**src/rtl/dsi_packet_assembler_if.sv**
```systemverilog
// rtl/dsi_packet_assembler_if.sv - command, payload and lane-word signals of the DSI packet assembler
interface dsi_packet_assembler_if;
  logic        link_ready;
  logic        pkt_valid;
  logic        pkt_ready;
  logic        pkt_long;
  logic        pkt_lp_mode;
  logic [1:0]  pkt_vc;
  logic [5:0]  pkt_data_type;
  logic [15:0] pkt_word_count;
  logic [31:0] payload_data;
  logic        payload_valid;
  logic        payload_ready;
  logic [31:0] iface_write_data;
  logic [4:0]  iface_write_strb;
  logic        iface_write_rqst;
  logic        iface_last_word;
  logic        iface_data_rqst;
  logic        payload_underrun;

  modport master (
    input  link_ready, pkt_valid, pkt_long, pkt_lp_mode, pkt_vc, pkt_data_type,
           pkt_word_count, payload_data, payload_valid, iface_data_rqst,
    output pkt_ready, payload_ready, iface_write_data, iface_write_strb,
           iface_write_rqst, iface_last_word, payload_underrun
  );

  modport slave (
    output link_ready, pkt_valid, pkt_long, pkt_lp_mode, pkt_vc, pkt_data_type,
           pkt_word_count, payload_data, payload_valid, iface_data_rqst,
    input  pkt_ready, payload_ready, iface_write_data, iface_write_strb,
           iface_write_rqst, iface_last_word, payload_underrun
  );
endinterface

```
**src/rtl/dsi_packet_assembler.sv**
```systemverilog
// rtl/dsi_packet_assembler.sv - builds DSI short/long packets (header ECC, payload CRC16) as 32-bit lane words
module dsi_packet_assembler #(
  parameter bit CRC_ENABLE = 1'b1,
  parameter bit ECC_ENABLE = 1'b1
) (
  input  logic                          clk_sys,
  input  logic                          rst_n,
  dsi_packet_assembler_if.master        bus
);

  typedef enum logic [1:0] {IDLE, HDR, PAY, CRC} state_t;

  state_t      state;
  logic        lp_q;
  logic        spill3_q;
  logic [15:0] rem_q;
  logic [15:0] crc_q;
  logic [31:0] data_q;
  logic [4:0]  strb_q;
  logic        rqst_q;
  logic        last_q;

  logic        consume;
  logic        need_word;
  logic        take_word;
  logic [2:0]  nbytes;
  logic        final_word;
  logic [31:0] pay_masked;
  logic [15:0] crc_next;
  logic [15:0] crc_fin;
  logic [15:0] crc_hold;
  logic [23:0] hdr;
  logic [7:0]  ecc;

  function automatic logic [7:0] ecc_calc(input logic [23:0] d);
    logic [7:0] p;
    p[0] = ^(d & 24'hF12CB7);
    p[1] = ^(d & 24'hF2555B);
    p[2] = ^(d & 24'h749A6D);
    p[3] = ^(d & 24'hB8E38E);
    p[4] = ^(d & 24'hDF03F0);
    p[5] = ^(d & 24'hEFFC00);
    p[7:6] = 2'b00;
    return p;
  endfunction

  function automatic logic [15:0] crc_byte(input logic [15:0] c, input logic [7:0] b);
    logic [15:0] r;
    r = c;
    for (int i = 0; i < 8; i++) begin
      r = (r[0] ^ b[i]) ? ((r >> 1) ^ 16'h8408) : (r >> 1);
    end
    return r;
  endfunction

  assign consume    = rqst_q && bus.iface_data_rqst;
  assign need_word  = (state == HDR || state == PAY) && (rem_q != 16'd0);
  assign take_word  = consume && need_word && bus.payload_valid;
  assign nbytes     = (rem_q >= 16'd4) ? 3'd4 : rem_q[2:0];
  assign final_word = (rem_q <= 16'd4);
  assign hdr        = {bus.pkt_word_count, bus.pkt_vc, bus.pkt_data_type};
  assign ecc        = ECC_ENABLE ? ecc_calc(hdr) : 8'h00;
  assign crc_fin    = CRC_ENABLE ? crc_next : 16'h0000;
  assign crc_hold   = CRC_ENABLE ? crc_q : 16'h0000;

  // Only the bytes that belong to the packet are kept and folded into the CRC.
  always_comb begin
    pay_masked = 32'h0;
    crc_next   = crc_q;
    for (int i = 0; i < 4; i++) begin
      if (i < int'(nbytes)) begin
        pay_masked[8*i +: 8] = bus.payload_data[8*i +: 8];
        crc_next             = crc_byte(crc_next, bus.payload_data[8*i +: 8]);
      end
    end
  end

  assign bus.pkt_ready        = rst_n && (state == IDLE) && bus.pkt_valid && bus.link_ready;
  assign bus.payload_ready    = take_word;
  assign bus.payload_underrun = consume && need_word && !bus.payload_valid;
  assign bus.iface_write_data = data_q;
  assign bus.iface_write_strb = strb_q;
  assign bus.iface_write_rqst = rqst_q;
  assign bus.iface_last_word  = last_q;

  always_ff @(posedge clk_sys or negedge rst_n) begin
    if (!rst_n) begin
      state    <= IDLE;
      lp_q     <= 1'b0;
      spill3_q <= 1'b0;
      rem_q    <= 16'd0;
      crc_q    <= 16'hFFFF;
      data_q   <= 32'h0;
      strb_q   <= 5'h0;
      rqst_q   <= 1'b0;
      last_q   <= 1'b0;
    end else begin
      case (state)
        IDLE: begin
          if (bus.pkt_ready) begin
            state    <= HDR;
            lp_q     <= bus.pkt_lp_mode;
            spill3_q <= 1'b0;
            rem_q    <= bus.pkt_long ? bus.pkt_word_count : 16'd0;
            crc_q    <= 16'hFFFF;
            data_q   <= {ecc, hdr};
            strb_q   <= {bus.pkt_lp_mode, 4'hF};
            rqst_q   <= 1'b1;
            last_q   <= !bus.pkt_long;
          end
        end
        default: begin
          if (consume) begin
            if (last_q) begin
              state  <= IDLE;
              data_q <= 32'h0;
              strb_q <= 5'h0;
              rqst_q <= 1'b0;
              last_q <= 1'b0;
            end else if (need_word) begin
              // Without a payload word the current word is simply offered again.
              if (take_word) begin
                state  <= PAY;
                rem_q  <= rem_q - {13'd0, nbytes};
                crc_q  <= crc_next;
                strb_q <= {lp_q, 4'hF};
                data_q <= pay_masked;
                if (final_word) begin
                  case (nbytes)
                    3'd1: begin
                      data_q <= {8'h00, crc_fin, pay_masked[7:0]};
                      strb_q <= {lp_q, 4'h7};
                      last_q <= 1'b1;
                    end
                    3'd2: begin
                      data_q <= {crc_fin, pay_masked[15:0]};
                      last_q <= 1'b1;
                    end
                    3'd3: begin
                      data_q   <= {crc_fin[7:0], pay_masked[23:0]};
                      spill3_q <= 1'b1;
                    end
                    default: spill3_q <= 1'b0;
                  endcase
                end
              end
            end else begin
              // Trailing CRC word: high byte after an r=3 spill, else both bytes.
              state  <= CRC;
              last_q <= 1'b1;
              if (spill3_q) begin
                data_q <= {24'h0, crc_hold[15:8]};
                strb_q <= {lp_q, 4'h1};
              end else begin
                data_q <= {16'h0, crc_hold};
                strb_q <= {lp_q, 4'h3};
              end
            end
          end
        end
      endcase
    end
  end

endmodule

```
**src/flat_wrapper.sv**
```systemverilog
// flat-port wrapper written by rule: the top's interface ports become plain ports
module dsi_packet_assembler_flat 
#(
  parameter bit CRC_ENABLE = 1'b1,
  parameter bit ECC_ENABLE = 1'b1
)
  (clk_sys, rst_n, bus_link_ready, bus_pkt_valid, bus_pkt_long, bus_pkt_lp_mode, bus_pkt_vc, bus_pkt_data_type, bus_pkt_word_count, bus_payload_data, bus_payload_valid, bus_iface_data_rqst, bus_pkt_ready, bus_payload_ready, bus_iface_write_data, bus_iface_write_strb, bus_iface_write_rqst, bus_iface_last_word, bus_payload_underrun);
  dsi_packet_assembler_if bus_i ();
  input  logic clk_sys;
  input  logic rst_n;
  input wire logic [$bits(bus_i.link_ready)-1:0] bus_link_ready;
  input wire logic [$bits(bus_i.pkt_valid)-1:0] bus_pkt_valid;
  input wire logic [$bits(bus_i.pkt_long)-1:0] bus_pkt_long;
  input wire logic [$bits(bus_i.pkt_lp_mode)-1:0] bus_pkt_lp_mode;
  input wire logic [$bits(bus_i.pkt_vc)-1:0] bus_pkt_vc;
  input wire logic [$bits(bus_i.pkt_data_type)-1:0] bus_pkt_data_type;
  input wire logic [$bits(bus_i.pkt_word_count)-1:0] bus_pkt_word_count;
  input wire logic [$bits(bus_i.payload_data)-1:0] bus_payload_data;
  input wire logic [$bits(bus_i.payload_valid)-1:0] bus_payload_valid;
  input wire logic [$bits(bus_i.iface_data_rqst)-1:0] bus_iface_data_rqst;
  output wire logic [$bits(bus_i.pkt_ready)-1:0] bus_pkt_ready;
  output wire logic [$bits(bus_i.payload_ready)-1:0] bus_payload_ready;
  output wire logic [$bits(bus_i.iface_write_data)-1:0] bus_iface_write_data;
  output wire logic [$bits(bus_i.iface_write_strb)-1:0] bus_iface_write_strb;
  output wire logic [$bits(bus_i.iface_write_rqst)-1:0] bus_iface_write_rqst;
  output wire logic [$bits(bus_i.iface_last_word)-1:0] bus_iface_last_word;
  output wire logic [$bits(bus_i.payload_underrun)-1:0] bus_payload_underrun;
  assign bus_i.link_ready = bus_link_ready;
  assign bus_i.pkt_valid = bus_pkt_valid;
  assign bus_i.pkt_long = bus_pkt_long;
  assign bus_i.pkt_lp_mode = bus_pkt_lp_mode;
  assign bus_i.pkt_vc = bus_pkt_vc;
  assign bus_i.pkt_data_type = bus_pkt_data_type;
  assign bus_i.pkt_word_count = bus_pkt_word_count;
  assign bus_i.payload_data = bus_payload_data;
  assign bus_i.payload_valid = bus_payload_valid;
  assign bus_i.iface_data_rqst = bus_iface_data_rqst;
  assign bus_pkt_ready = bus_i.pkt_ready;
  assign bus_payload_ready = bus_i.payload_ready;
  assign bus_iface_write_data = bus_i.iface_write_data;
  assign bus_iface_write_strb = bus_i.iface_write_strb;
  assign bus_iface_write_rqst = bus_i.iface_write_rqst;
  assign bus_iface_last_word = bus_i.iface_last_word;
  assign bus_payload_underrun = bus_i.payload_underrun;
  dsi_packet_assembler #(.CRC_ENABLE(CRC_ENABLE), .ECC_ENABLE(ECC_ENABLE)) u_core (.clk_sys(clk_sys), .rst_n(rst_n), .bus(bus_i));
endmodule
```
**config.mk**
```make
export PLATFORM = ihp-sg13g2
export DESIGN_NAME = dsi_packet_assembler_flat
export DESIGN_NICKNAME = d
export VERILOG_FILES = /design/src/rtl/dsi_packet_assembler_if.sv /design/src/rtl/dsi_packet_assembler.sv /design/src/flat_wrapper.sv
export SDC_FILE = /design/constraint.sdc
export NUM_CORES = 1
export LEC_CHECK = 0
export BUFFER_PORTS_ARGS = -buffer_cell sg13g2_buf_2
export CAP_MARGIN = 20
export CELL_PAD_IN_SITES_DETAIL_PLACEMENT = 1
export CELL_PAD_IN_SITES_GLOBAL_PLACEMENT = 2
export CORE_MARGIN = 17
export CORE_UTILIZATION = 38
export DETAILED_ROUTE_END_ITERATION = 7
export PLACE_DENSITY = 0.95
export SLEW_MARGIN = 15
export SYNTH_ARGS = -nofsm -noshare
export SYNTH_HDL_FRONTEND = slang
export SYNTH_SLANG_ARGS = --single-unit
```
**constraint.sdc**
```tcl
create_clock -name clk_sys -period 2.8 [get_ports clk_sys]
set_input_delay 0.28 -clock clk_sys [delete_from_list [all_inputs] [get_ports clk_sys]]
set_output_delay 0.28 -clock clk_sys [all_outputs]
set_load 0.03 [all_outputs]
```
== Yosys cells after proc, flatten, opt, wreduce, memory -nomap -nowiden ==
Cells that the tools add are included.

* Flip-flop bits (word level): 75
* Input bits: 64

* Add/subtract/negate cells: 1
* Magnitude comparators: 6
* Eq/ne operators: 9
* Mux-type cells: 98
* Bitwise logic cells: 64
* Reductions and logical operators: 31

{| class="wikitable"
|+ Operators with widths
! operator !! number
|-
| two-way mux 16 bit || 50
|-
| two-way mux 32 bit || 7
|-
| parity 24 bit || 6
|-
| inverter 2 -> 3 bit || 32
|-
| case mux 32 bit (3 select lines) || 1
|-
| two-way mux 8 bit || 4
|-
| bitwise XOR 1 bit || 32
|-
| two-way mux 5 bit || 6
|-
| two-way mux 1 bit || 19
|-
| greater-or-equal comparator 16 x 3 -> 1 bit, second input constant || 1
|-
| <= comparator 16 x 3 -> 1 bit, second input constant || 1
|-
| nonzero test 16 bit || 1
|-
| subtractor 16 x 3 -> 16 bit || 1
|-
| two-way mux 2 bit || 7
|-
| nonzero test 2 bit || 5
|-
| logical AND 1 bit || 8
|-
| two-way mux 4 bit || 2
|-
| AND reduction 7 bit || 1
|-
| == test 3 x 2 -> 1 bit, second input constant || 2
|-
| < comparator 1 x 3 -> 1 bit, first input constant || 2
|-
| < comparator 2 x 3 -> 1 bit, first input constant || 2
|-
| AND reduction 3 bit || 2
|-
| AND reduction 5 bit || 1
|-
| != test 2 bit, second input constant || 2
|-
| other kinds (12) || 14
|}

== Logic depth before layout (Yosys ltp) ==
Gate-level depths: netlist (run 1).

* Word-level depth: 75
* Depth in mapped cells: 19
* Depth with buffers taken out: 13

== Least setup slack after synthesis (run 1) ==
No wires, ideal clock.

* Kind: input port to flip-flop
* Start: input port bus_payload_data[1]
* End: register u_core.crc_q[3] (netlist: u_core.crc_hold[3])
* Arrival time: 2,478 ps
* Path slack: 194 ps
* Cell stages on the path: 14
* Path buffers: 1
* Cells stage by stage: xor2_1 -> xor2_1 -> xnor2_1 -> xnor2_1 -> mux2_1 -> nor4_1 -> nand4_1 -> and3_1 -> a22oi_1 -> buf_1 -> xnor2_1 -> mux2_1 -> xor2_1 -> o21ai_1

* Word-level cells in the longest chain between the ends: 47

{| class="wikitable"
|+ RTL lines
! item !! RTL line !! source
|-
| start: declaration || flat_wrapper.sv:18 || <nowiki>input wire logic [$bits(bus_i.payload_data)-1:0] bus_payload_data;</nowiki>
|-
| bitwise XOR 1 bit * || dsi_packet_assembler.sv:51 || <nowiki>r = (r[0] ^ b[i]) ? ((r >> 1) ^ 16'h8408) : (r >> 1);</nowiki>
|-
| two-way mux 16 bit * (4 in a row) || dsi_packet_assembler.sv:51 ||
|-
| bitwise XOR 1 bit or two-way mux 16 bit (tied branches) || dsi_packet_assembler.sv:51 ||
|-
| two-way mux 16 bit * (3 in a row) || dsi_packet_assembler.sv:51 ||
|-
| two-way mux 16 bit * || dsi_packet_assembler.sv:71 || <nowiki>if (i < int'(nbytes)) begin</nowiki>
|-
| two-way mux 16 bit || dsi_packet_assembler.sv:51 ||
|-
| bitwise XOR 1 bit or two-way mux 16 bit (tied branches) || dsi_packet_assembler.sv:51 ||
|-
| two-way mux 16 bit (2 in a row) || dsi_packet_assembler.sv:51 ||
|-
| (+25 left out) || n/a ||
|-
| inverter 2 -> 3 bit (no line) or bitwise XOR 1 bit (tied branches) || n/a ||
|-
| two-way mux 16 bit || dsi_packet_assembler.sv:51 ||
|-
| two-way mux 16 bit * || dsi_packet_assembler.sv:71 ||
|-
| two-way mux 16 bit * || dsi_packet_assembler.sv:122 || <nowiki>if (take_word) begin</nowiki>
|-
| two-way mux 16 bit * || dsi_packet_assembler.sv:120 || <nowiki>end else if (need_word) begin</nowiki>
|-
| two-way mux 16 bit * || dsi_packet_assembler.sv:114 || <nowiki>if (last_q) begin</nowiki>
|-
| two-way mux 16 bit * || dsi_packet_assembler.sv:113 || <nowiki>if (consume) begin</nowiki>
|-
| two-way mux 16 bit * || dsi_packet_assembler.sv:98 || <nowiki>case (state)</nowiki>
|-
| end signal: assignment || dsi_packet_assembler.sv:125 || <nowiki>crc_q <= crc_next;</nowiki>
|-
| end: declaration || dsi_packet_assembler.sv:17 || <nowiki>logic [15:0] crc_q;</nowiki>
|}

Every way passes the cells marked *; elsewhere a longest branch is shown, timed or not. The select of a mux whose other input is x is not followed.
A chain may end at the register's enable or synchronous reset.

== Final worst setup path (run 1) ==
* Start: register u_core.rem_q[8]
* End: register u_core.crc_q[1] (netlist: u_core.crc_hold[1])

* Word-level cells in the longest chain between the ends: 42

{| class="wikitable"
|+ RTL lines
! item !! RTL line !! source
|-
| start: declaration || dsi_packet_assembler.sv:16 || <nowiki>logic [15:0] rem_q;</nowiki>
|-
| start signal: assignment || dsi_packet_assembler.sv:104 || <nowiki>rem_q <= bus.pkt_long ? bus.pkt_word_count : 16'd0;</nowiki>
|-
| start signal: assignment || dsi_packet_assembler.sv:124 || <nowiki>rem_q <= rem_q - {13'd0, nbytes};</nowiki>
|-
| greater-or-equal comparator 16 x 3 -> 1 bit || dsi_packet_assembler.sv:59 || <nowiki>assign nbytes = (rem_q >= 16'd4) ? 3'd4 : rem_q[2:0];</nowiki>
|-
| two-way mux 3 bit || dsi_packet_assembler.sv:59 ||
|-
| < comparator 1 x 3 -> 1 bit || dsi_packet_assembler.sv:71 ||
|-
| two-way mux 16 bit || dsi_packet_assembler.sv:71 ||
|-
| two-way mux 16 bit || dsi_packet_assembler.sv:51 ||
|-
| bitwise XOR 1 bit or inverter 2 -> 3 bit (tied branches) || n/a ||
|-
| two-way mux 16 bit (4 in a row) || dsi_packet_assembler.sv:51 ||
|-
| bitwise XOR 1 bit || dsi_packet_assembler.sv:51 ||
|-
| (+21 left out) || n/a ||
|-
| bitwise XOR 1 bit || dsi_packet_assembler.sv:51 ||
|-
| two-way mux 16 bit (3 in a row) || dsi_packet_assembler.sv:51 ||
|-
| two-way mux 16 bit || dsi_packet_assembler.sv:71 ||
|-
| two-way mux 16 bit || dsi_packet_assembler.sv:122 ||
|-
| two-way mux 16 bit || dsi_packet_assembler.sv:120 ||
|-
| two-way mux 16 bit || dsi_packet_assembler.sv:114 ||
|-
| two-way mux 16 bit || dsi_packet_assembler.sv:113 ||
|-
| two-way mux 16 bit || dsi_packet_assembler.sv:98 ||
|}

Parallel ways exist; a longest one is shown, timed or not. The select of a mux whose other input is x is not followed.

==> results.json, run 1 <==
{
  "finalNetCount": 1411,
  "ys_flop_type": "sg13g2_dfrbpq_1",
  "floorplan.io_pins": 106,
  "timing.clock.skew_ps": 17.4,
  "drv_cap": 0,
  "critical_path.max_fanout": 7,
  "port_buffers": 105,
  "synth_cells": 1096,
  "final_hpwl_dp_um": 39100,
  "grt.total_usage_pct": 11.8,
  "dpl-instance-area_mm2": 0.0157,
  "drv_fanout": 1,
  "finalCriticalPeriod_ps": 2800,
  "num_tap_cells": 0,
  "detail_route.iter0.violations": 719,
  "cts_tree": "done",
  "layout_common_cells": "200 x sg13g2_buf_1, 131 x sg13g2_buf_2, 126 x sg13g2_o21ai_1",
  "route.detailed.wl_per_inst_um": 36.4,
  "synth-warning-count": 1,
  "setup.worst_path.class": "register to register",
  "vias_per_cell": 6.99,
  "tritoncts_num_sinks": 75,
  "final_layout_size_suffix_gt1_share_pct": 13.9,
  "gp_routability_congestion": 0.528,
  "design.die.area_mm2": 0.0524,
  "area_growth_syn_to_layout_pct": 17.9,
  "die_height_um": 229,
  "final_cells": 1350,
  "clock_path_buffers": 2,
  "commonest_non_fill_non_tap_cell_in_the_layout": "sg13g2_buf_1",
  "chipWidth_um": 229,
  "min-delay-path-class": "input port to register",
  "syn_area_mm2": 0.0144,
  "timing.critical_path.arrival_ps": 2990,
  "clkLatencyLatePin_ps": 310,
  "initial_core_utilization_pct": 38.5,
  "relative_max_transition_margin_pct": 79.7,
  "drt_wl_total_um": 49200,
  "postRouteAntennaNets": 0,
  "dr_total_vias": 9434,
  "dp.cells": 1271,
  "maximum_number_of_pins_on_one_net_before_global_route_repair": 17,
  "grt_first_pass_wirelength_um": 69200,
  "yosysSeqAreaShare_pct": 25.5,
  "seqCellArea_mm2": 0.00368,
  "drc": 0,
  "detail_route.first_pass.iterations": 4,
  "finished_cell_area_mm2": 0.0170,
  "placeableCoreArea_mm2": 0.0375,
  "outcome": "finished, violations left",
  "timing.fmax_ghz": 0.357,
  "rsz0062_at_grt": "true",
  "synth_area_per_cell_um2": 13.2,
  "timing.final.hold_violations": 0,
  "fill_cells": 2805,
  "timing.critical_path.required_ps": 2980,
  "cts_buffers": 17,
  "vias_in_the_first_global_route": 9066,
  "final-setup-viol-count": 1,
  "placementRows": 51,
  "num_antenna_cells": 0,
  "synth_seq_cells": 75,
  "synth.net_count": 1160,
  "measured_slew_at_the_worst_slew_check_pin_ps": 510,
  "critPathLaunchType": "register",
  "htreeDepth": 4,
  "fin_ws_ps": -2.01,
  "post_synth_num_cell_types": 38,
  "slew_viol_final": 0,
  "multi_input_gate_area_mm2": 0.00958,
  "cts.root.buffer_cell": "sg13g2_buf_8",
  "crit_path_end_kind": "register",
  "worst_setup_hold_path_clk_slew_ps": 30,
  "violations_in_the_final_reports": "fanout limit, setup timing",
  "post-route-period-util_pct": 100,
  "grt-ovfl-total": 0,
  "grt_antenna_before_repair": 0
}
==> final timing paths <==
check,from,endpoint,slack [ps],depth (start not counted)
min in group asynchronous,rst_n,u_core.rem_q[10],240,1
max,u_core.rem_q[8],u_core.crc_hold[1],-2,17
max reg2reg,u_core.rem_q[8],u_core.crc_hold[1],-2,17
min,bus_pkt_lp_mode,u_core.lp_q,170,3
min reg2reg,u_core.bus.iface_write_data[23],u_core.bus.iface_write_data[23],280,2
max in group asynchronous,rst_n,u_core.crc_hold[2],1460,5
==> final cells by class <==
class	instances	share of cell area [%]
clock buffers	17	4.41
multi-input cells	880	56.3
flip-flops and latches	75	21.6
repair buffers	338	16.3
inverters	35	1.12
clock inverters	5	0.160
==> per-layer routing <==
| metal | track usage [%] | up-vias | share of wire, % | routed length [um] |
|---|---|---|---|---|
| Metal2 | 28.7 | 4554 | 48 | 23700 |
| Metal1 | - | 4386 | - | - |
| Metal3 | 19.1 | 482 | 45 | 21900 |
| Metal4 | 0.349 | 12 | 6.9 | 3410 |
| Metal5 | 0 | - | 0.28 | 139 |
==> flip-flops by register name (all words and copies together) (netlist names) <==
name,count
u_core.bus.iface_write_rqst,1
u_core.bus.iface_write_data,32
u_core.state,2
u_core.crc_hold,16
u_core.spill3_q,1
u_core.bus.iface_write_strb,5
u_core.rem_q,16
u_core.bus.iface_last_word,1
u_core.lp_q,1
==> cell families after synthesis <==
family | synth area share (%)
buf+inv | 8.54
xor+xnor | 16.7
compound gates | 21.0
mux | 4.73
flops | 25.5
simple gates | 23.5
==> worst max-delay path, cell delays in order, from the launching register on <==
cell and delay, ps:
sg13g2_dfrbpq_2 190, sg13g2_nor4_2 240, sg13g2_buf_2 150, sg13g2_nand4_1 100, sg13g2_buf_4 140, sg13g2_buf_1 80, sg13g2_buf_1 80, sg13g2_o21ai_1 100
sg13g2_mux2_1 140, sg13g2_a21oi_1 180, sg13g2_nor2_1 170, sg13g2_a21oi_1 110, sg13g2_nor4_2 260, sg13g2_xor2_1 230, sg13g2_xnor2_1 150, sg13g2_xnor2_1 160
sg13g2_or3_1 140, sg13g2_nand3_1 70
==> timing repair <==
action                                  CTS  global route
pin swaps                                 2            36
setup buffers                             4            54
cloned                                    0             0
resized for setup                         2            24
hold buffers                              0             0
endpoints found under the setup margin    4            20
==> synth_stat cells (12+ instances only) <==
cell type        instances  area, um^2
sg13g2_o21ai_1         126        1140
sg13g2_xor2_1           50         726
sg13g2_nand2_1          93         675
sg13g2_nor2_1           76         552
sg13g2_dfrbpq_1         75        3670
sg13g2_mux2_1           31         562
sg13g2_buf_1            73         530
sg13g2_a22oi_1          67         727
sg13g2_nand2b_1         16         145
sg13g2_inv_1            35         191
sg13g2_a21o_1           21         267
sg13g2_or3_1            14         178
sg13g2_xnor2_1         116        1680
sg13g2_nand3_1          42         381
sg13g2_a221oi_1         18         261
sg13g2_and2_1           25         227
sg13g2_buf_2            13         118
sg13g2_and3_1           12         152
sg13g2_nor3_1           33         299
sg13g2_a21oi_1          65         590
==> metrics by stage <==
stage	hold slack, ps	setup TNS, ps	worst slack, ps	util [%]
after floorplan	270	0	194	-
after global placement	272	0	3.06	41.8
after detailed placement	276	-318	-87.3	41.8
after CTS	145	0	7.57	44.0
after global routing	148	-1030	-133	45.4
final	167	-2.01	-2.01	45.4
Power of run 1 is not shown: default switching activity piles up to over one toggle a cycle in this logic, so the estimate is an artifact.
==> run 2: changes to the inputs <==
--- a/config.mk
+++ b/config.mk
@@ -8,9 +8,9 @@
 export BUFFER_PORTS_ARGS = -buffer_cell sg13g2_buf_2
 export CAP_MARGIN = 20
 export CELL_PAD_IN_SITES_DETAIL_PLACEMENT = 1
-export CELL_PAD_IN_SITES_GLOBAL_PLACEMENT = 2
+export CELL_PAD_IN_SITES_GLOBAL_PLACEMENT = 1
 export CORE_MARGIN = 17
-export CORE_UTILIZATION = 38
+export CORE_UTILIZATION = 47
 export DETAILED_ROUTE_END_ITERATION = 7
 export PLACE_DENSITY = 0.95
 export SLEW_MARGIN = 15
==> run 2 against run 1 <==
Net effect: design area grew 0.61%; the run still ends with fanout limit, setup timing unresolved; critical path depth is the same; global-route usage increased by 3.8 points; die area fell by 16%; first-iteration DRC count rose by 58%.
==> results.json, run 2 (synthesis gave the netlist of run 1 again) <==
{
  "outcome": "finished, violations left",
  "violations_in_the_final_reports": "fanout limit, setup timing",
  "cp_cell_sequence": "nor4_2, buf_2, nand4_1, buf_2, buf_8, o21ai_1, mux2_2, nand3_1, buf_1, a21oi_1, nor2_1, nand4_1, nand4_1, xor2_1, xnor2_1, xor2_1, o21ai_1",
  "placeableCoreArea_mm2": 0.0297,
  "grt-ovfl-total": 0,
  "measured_slew_at_the_worst_slew_check_pin_ps": 468,
  "grt_util_metal4_pct": 3.78,
  "clkLatencyLatePin_ps": 300,
  "drv_fanout": 1,
  "num_tap_cells": 0,
  "grt_antenna_before_repair": 0,
  "timing.fmax_ghz": 0.338,
  "port_buffers": 105,
  "timing.critical_path.arrival_ps": 3140,
  "cts_buffers": 17,
  "critical-path-max-stage-delay_ps": 220,
  "floorplan.io_pins": 106,
  "final_cells": 1360,
  "vias_per_cell": 7.65,
  "tritoncts_num_sinks": 75,
  "drv_cap": 0,
  "drt_wl_total_um": 56700,
  "design.die.area_mm2": 0.0438,
  "finalCriticalPeriod_ps": 2960,
  "worstPathBufferInverterCount": 4,
  "clock_path_buffers": 2,
  "die_height_um": 209,
  "detail_route.first_pass.iterations": 5,
  "chipWidth_um": 209,
  "cp_top_family": "simple AND/OR/NAND/NOR gates",
  "timing.clock.skew_ps": 6.72,
  "cts_tree": "done",
  "dp.cells": 1264,
  "route.detailed.wl_per_inst_um": 41.7,
  "seqCellArea_mm2": 0.00369,
  "relative_max_transition_margin_pct": 81.3,
  "setup.worst_path.class": "register to register",
  "cpMaxStageDelayCell": "sg13g2_nor4_2",
  "vias_in_the_first_global_route": 9360,
  "crit_path_end_kind": "register",
  "largest_reg_flops": 32,
  "dpl-instance-area_mm2": 0.0156,
  "layout_common_cells": "211 x sg13g2_buf_1, 129 x sg13g2_buf_2, 126 x sg13g2_o21ai_1",
  "final_hpwl_dp_um": 40000,
  "finished_cell_area_mm2": 0.0171,
  "fill_cells": 2223,
  "postRouteAntennaNets": 0,
  "critical_path.max_fanout": 6,
  "num_antenna_cells": 0,
  "timing.critical_path.required_ps": 2980,
  "post-route-period-util_pct": 106,
  "metal4WireLength_um": 9560,
  "gp_routability_congestion": 0.588,
  "area_growth_syn_to_layout_pct": 18.7,
  "global_route.peak_usage_layer": "Metal2",
  "slew_viol_final": 0,
  "finalNetCount": 1421,
  "grtUsagemetal3_pct": 22.3,
  "fin_ws_ps": -157,
  "detail_route.iter0.violations": 1137,
  "route.metal3.wl_um": 22200,
  "initial_core_utilization_pct": 48.5,
  "commonest_non_fill_non_tap_cell_in_the_layout": "sg13g2_buf_1",
  "maximum_number_of_pins_on_one_net_before_global_route_repair": 17,
  "timing.final.hold_violations": 0,
  "cpMostUsedCell": "sg13g2_nand4_1",
  "grt_first_pass_wirelength_um": 76200,
  "min-delay-path-class": "input port to register",
  "final-setup-viol-count": 13,
  "multi_input_gate_area_mm2": 0.00959,
  "rsz0062_at_grt": "true",
  "reg2reg_slack_ps": -160,
  "cts.root.buffer_cell": "sg13g2_buf_8",
  "htreeDepth": 4,
  "grt.total_usage_pct": 15.6,
  "grt_util_metal2_pct": 38.5,
  "placementRows": 45,
  "drc": 0,
  "worst_setup_hold_path_clk_slew_ps": 30,
  "critPathLaunchType": "register",
  "drt-metal2-wl_um": 24900,
  "dr_total_vias": 10402,
  "final_layout_size_suffix_gt1_share_pct": 14.1
}
[run 2: final timing paths]
kind                                                 start                               to  depth (start not counted)
max in group asynchronous                            rst_n  u_core.bus.iface_write_data[30]                          6
max                                       u_core.rem_q[15]               u_core.crc_hold[2]                         17
min                                        bus_pkt_lp_mode                      u_core.lp_q                          3
min in group asynchronous                            rst_n   u_core.bus.iface_write_strb[2]                          2
max reg2reg                               u_core.rem_q[15]               u_core.crc_hold[2]                         17
min reg2reg                u_core.bus.iface_write_data[30]  u_core.bus.iface_write_data[30]                          2
[run 2: routing by layer]
metal | part of all wire [%] | vias to the layer above
Metal4 | 17 | 18
Metal2 | 44 | 4932
Metal3 | 39 | 1049
Metal5 | 0.15 | -
Metal1 | - | 4403
[run 2: area by class of cell]
type	count	share of cell area, %
sequential	75	21.5
timing repair buffer	348	16.7
multi-input combinational	880	56.1
inverter	35	1.11
clock buffer	17	4.38
clock inverter	5	0.159
[run 2: stage by stage]
stage / hold WS [ps] / setup slack, ps / setup TNS, ps / util (%)
after floorplan: 270 / 194 / 0 / -
after global placement: 271 / -47.6 / -89.4 / 52.6
after detailed placement: 280 / -175 / -756 / 52.6
after CTS: 159 / 4.66 / 0 / 55.5
after global routing: 163 / -230 / -2900 / 57.6
final: 186 / -157 / -985 / 57.6
[run 2: tightest hold or removal path, cell delays in order]
cell and delay [ps]:
sg13g2_buf_2 60, sg13g2_nand2_1 50, sg13g2_o21ai_1 50
[run 2: timing repair]
item	CTS	global route
gates resized for setup	6	24
setup buffers	7	67
endpoints found under the setup margin	14	24
pin swaps	6	51
gates cloned	0	0
hold buffers	0	0
endpoints found under the hold margin	0	0
Power of run 2 is left out for the same reason.
==> run 3: changes to the inputs <==
--- a/config.mk
+++ b/config.mk
@@ -13,7 +13,7 @@
 export CORE_UTILIZATION = 47
 export DETAILED_ROUTE_END_ITERATION = 7
 export PLACE_DENSITY = 0.95
-export SLEW_MARGIN = 15
+export SKIP_LAST_GASP = 1
 export SYNTH_ARGS = -nofsm -noshare
 export SYNTH_HDL_FRONTEND = slang
 export SYNTH_SLANG_ARGS = --single-unit
==> run 3 against run 2 <==
Net effect: the flow still finishes with violations (fanout limit, setup timing); first-iteration DRC count is 6.6% lower; clock-buffer cell count stayed put; design area is the same; register-to-register slack improved by 30 ps; global-route usage did not move; hold slack got worse by 1.9 ps; clock skew increased by 0.64 ps; critical path depth did not move; utilization stayed put; sequential cell count unchanged.
==> results.json, run 3 (synthesis gave the netlist of run 1 again) <==
{
  "htreeDepth": 4,
  "worstPathBufferInverterCount": 4,
  "cp_cell_sequence": "nor4_2, buf_2, nand4_1, buf_2, buf_8, o21ai_1, mux2_2, nand3_1, buf_1, a21oi_1, nor2_1, nand4_1, nand4_1, xor2_1, xnor2_1, xor2_1, o21ai_1",
  "route.detailed.wl_per_inst_um": 41.8,
  "cp_top_family": "simple AND/OR/NAND/NOR gates",
  "setup.worst_path.class": "register to register",
  "gp_routability_congestion": 0.588,
  "commonest_non_fill_non_tap_cell_in_the_layout": "sg13g2_buf_1",
  "dp.cells": 1264,
  "hp-start": "bus_pkt_lp_mode",
  "vias_in_the_first_global_route": 9360,
  "finalCriticalPeriod_ps": 2930,
  "final-setup-viol-count": 13,
  "outcome": "finished, violations left",
  "final_layout_size_suffix_gt1_share_pct": 14.1,
  "critical-path-max-stage-delay_ps": 220,
  "finalNetCount": 1421,
  "grt_first_pass_wirelength_um": 76200,
  "preCtsSetupSlack_ps": -175,
  "detail_route.iter0.violations": 1062,
  "finish.utilization_pct": 57.6,
  "chipWidth_um": 209,
  "drt_wl_total_um": 56900,
  "timing.critical_path.required_ps": 2980,
  "grt-ovfl-total": 0,
  "critPathLaunchType": "register",
  "drv_fanout": 1,
  "reg2reg_from": "u_core.rem_q[15]",
  "floorplan.io_pins": 106,
  "layout_common_cells": "211 x sg13g2_buf_1, 129 x sg13g2_buf_2, 126 x sg13g2_o21ai_1",
  "tritoncts_num_sinks": 75,
  "timing.fmax_ghz": 0.342,
  "timing.critical_path.arrival_ps": 3110,
  "critical_path.max_fanout": 6,
  "critical_path_depth": 17,
  "dr_total_vias": 10557,
  "area_growth_syn_to_layout_pct": 18.7,
  "slew_viol_final": 0,
  "fin_ws_ps": -126,
  "regToRegEndpoint": "u_core.crc_hold[2]",
  "design.die.area_mm2": 0.0438,
  "num_tap_cells": 0,
  "timing.clock.skew_ps": 7.36,
  "clkLatencyLatePin_ps": 300,
  "drc": 0,
  "cpMostUsedCell": "sg13g2_nand4_1",
  "drv_cap": 0,
  "postRouteAntennaNets": 0,
  "post_cts_hold_fix_bufs": 0,
  "min-delay-path-class": "input port to register",
  "final_hpwl_dp_um": 40000,
  "vias_per_cell": 7.76,
  "totalNegativeSetupSlack_ps": -731,
  "placeableCoreArea_mm2": 0.0297,
  "min_delay_path_depth": 3,
  "rsz0062_at_grt": "true",
  "initial_core_utilization_pct": 48.5,
  "timing.final.hold_violations": 0,
  "placementRows": 45,
  "relative_max_transition_margin_pct": 80.4,
  "final_cells": 1360,
  "worst_setup_hold_path_clk_slew_ps": 30,
  "die_height_um": 209,
  "clock_path_buffers": 2,
  "measured_slew_at_the_worst_slew_check_pin_ps": 491,
  "crit_path_end_kind": "register",
  "grt_antenna_before_repair": 0,
  "cts_tree": "done",
  "grt.total_usage_pct": 15.6,
  "cpMaxStageDelayCell": "sg13g2_xnor2_1",
  "num_antenna_cells": 0,
  "violations_in_the_final_reports": "fanout limit, setup timing",
  "port_buffers": 105,
  "reg2reg_slack_ps": -130,
  "rr_worst_depth": 17,
  "largest_reg_flops": 32,
  "hold-path-endpoint": "u_core.lp_q",
  "cts_buffers": 17,
  "detail_route.first_pass.iterations": 5,
  "maximum_number_of_pins_on_one_net_before_global_route_repair": 17,
  "cts.root.buffer_cell": "sg13g2_buf_8",
  "post-route-period-util_pct": 105
}
[run 3: cell counts in the layout (fill, tap and decap cells not counted)]
No cell type changed its count.
[run 3: per-stage QoR]
stage | area (um^2) | hold WS, ps
6_report | 17100 | 184
5_1_grt | 17100 | 163
4_1_cts | 16500 | 159
3_5_place_dp | 15600 | 280
3_3_place_gp | 15600 | 271
2_1_floorplan | 14400 | 270
[run 3: routing by layer]
metal,GRT usage (%),vias to the layer above,routed length (um)
Metal1,-,4399,-
Metal2,38.5,5047,24600
Metal3,22.3,1066,22100
Metal4,3.78,45,9910
Metal5,0,-,276
[run 3: final cells by class]
type / count / area (um^2)
inverters: 35 / 191
clock inverters: 5 / 27.2
fillers: 2223 / 12600
multi-input cells: 880 / 9590
clock buffers: 17 / 749
repair buffers: 348 / 2860
flip-flops and latches: 75 / 3690
[run 3: tightest hold or removal path: stages]
cell            delay (ps)
sg13g2_buf_2            60
sg13g2_nand2_1          50
sg13g2_o21ai_1          50
[run 3: repair_timing]
action	CTS	global route
gates resized for setup	6	24
setup buffers	7	67
setup endpoints to repair	14	24
pin swaps	6	50
[run 3: worst max-delay path by stage]
stage,start,to
floorplan,bus_payload_data[1],u_core.crc_hold[3]
global placement,u_core.rem_q[12],u_core.crc_hold[8]
detailed placement,u_core.rem_q[12],u_core.crc_hold[8]
CTS,u_core.rem_q[14],u_core.crc_hold[1]
global route,u_core.rem_q[8],u_core.crc_hold[1]
finish,u_core.rem_q[15],u_core.crc_hold[2]
Power of run 3 is left out for the same reason.
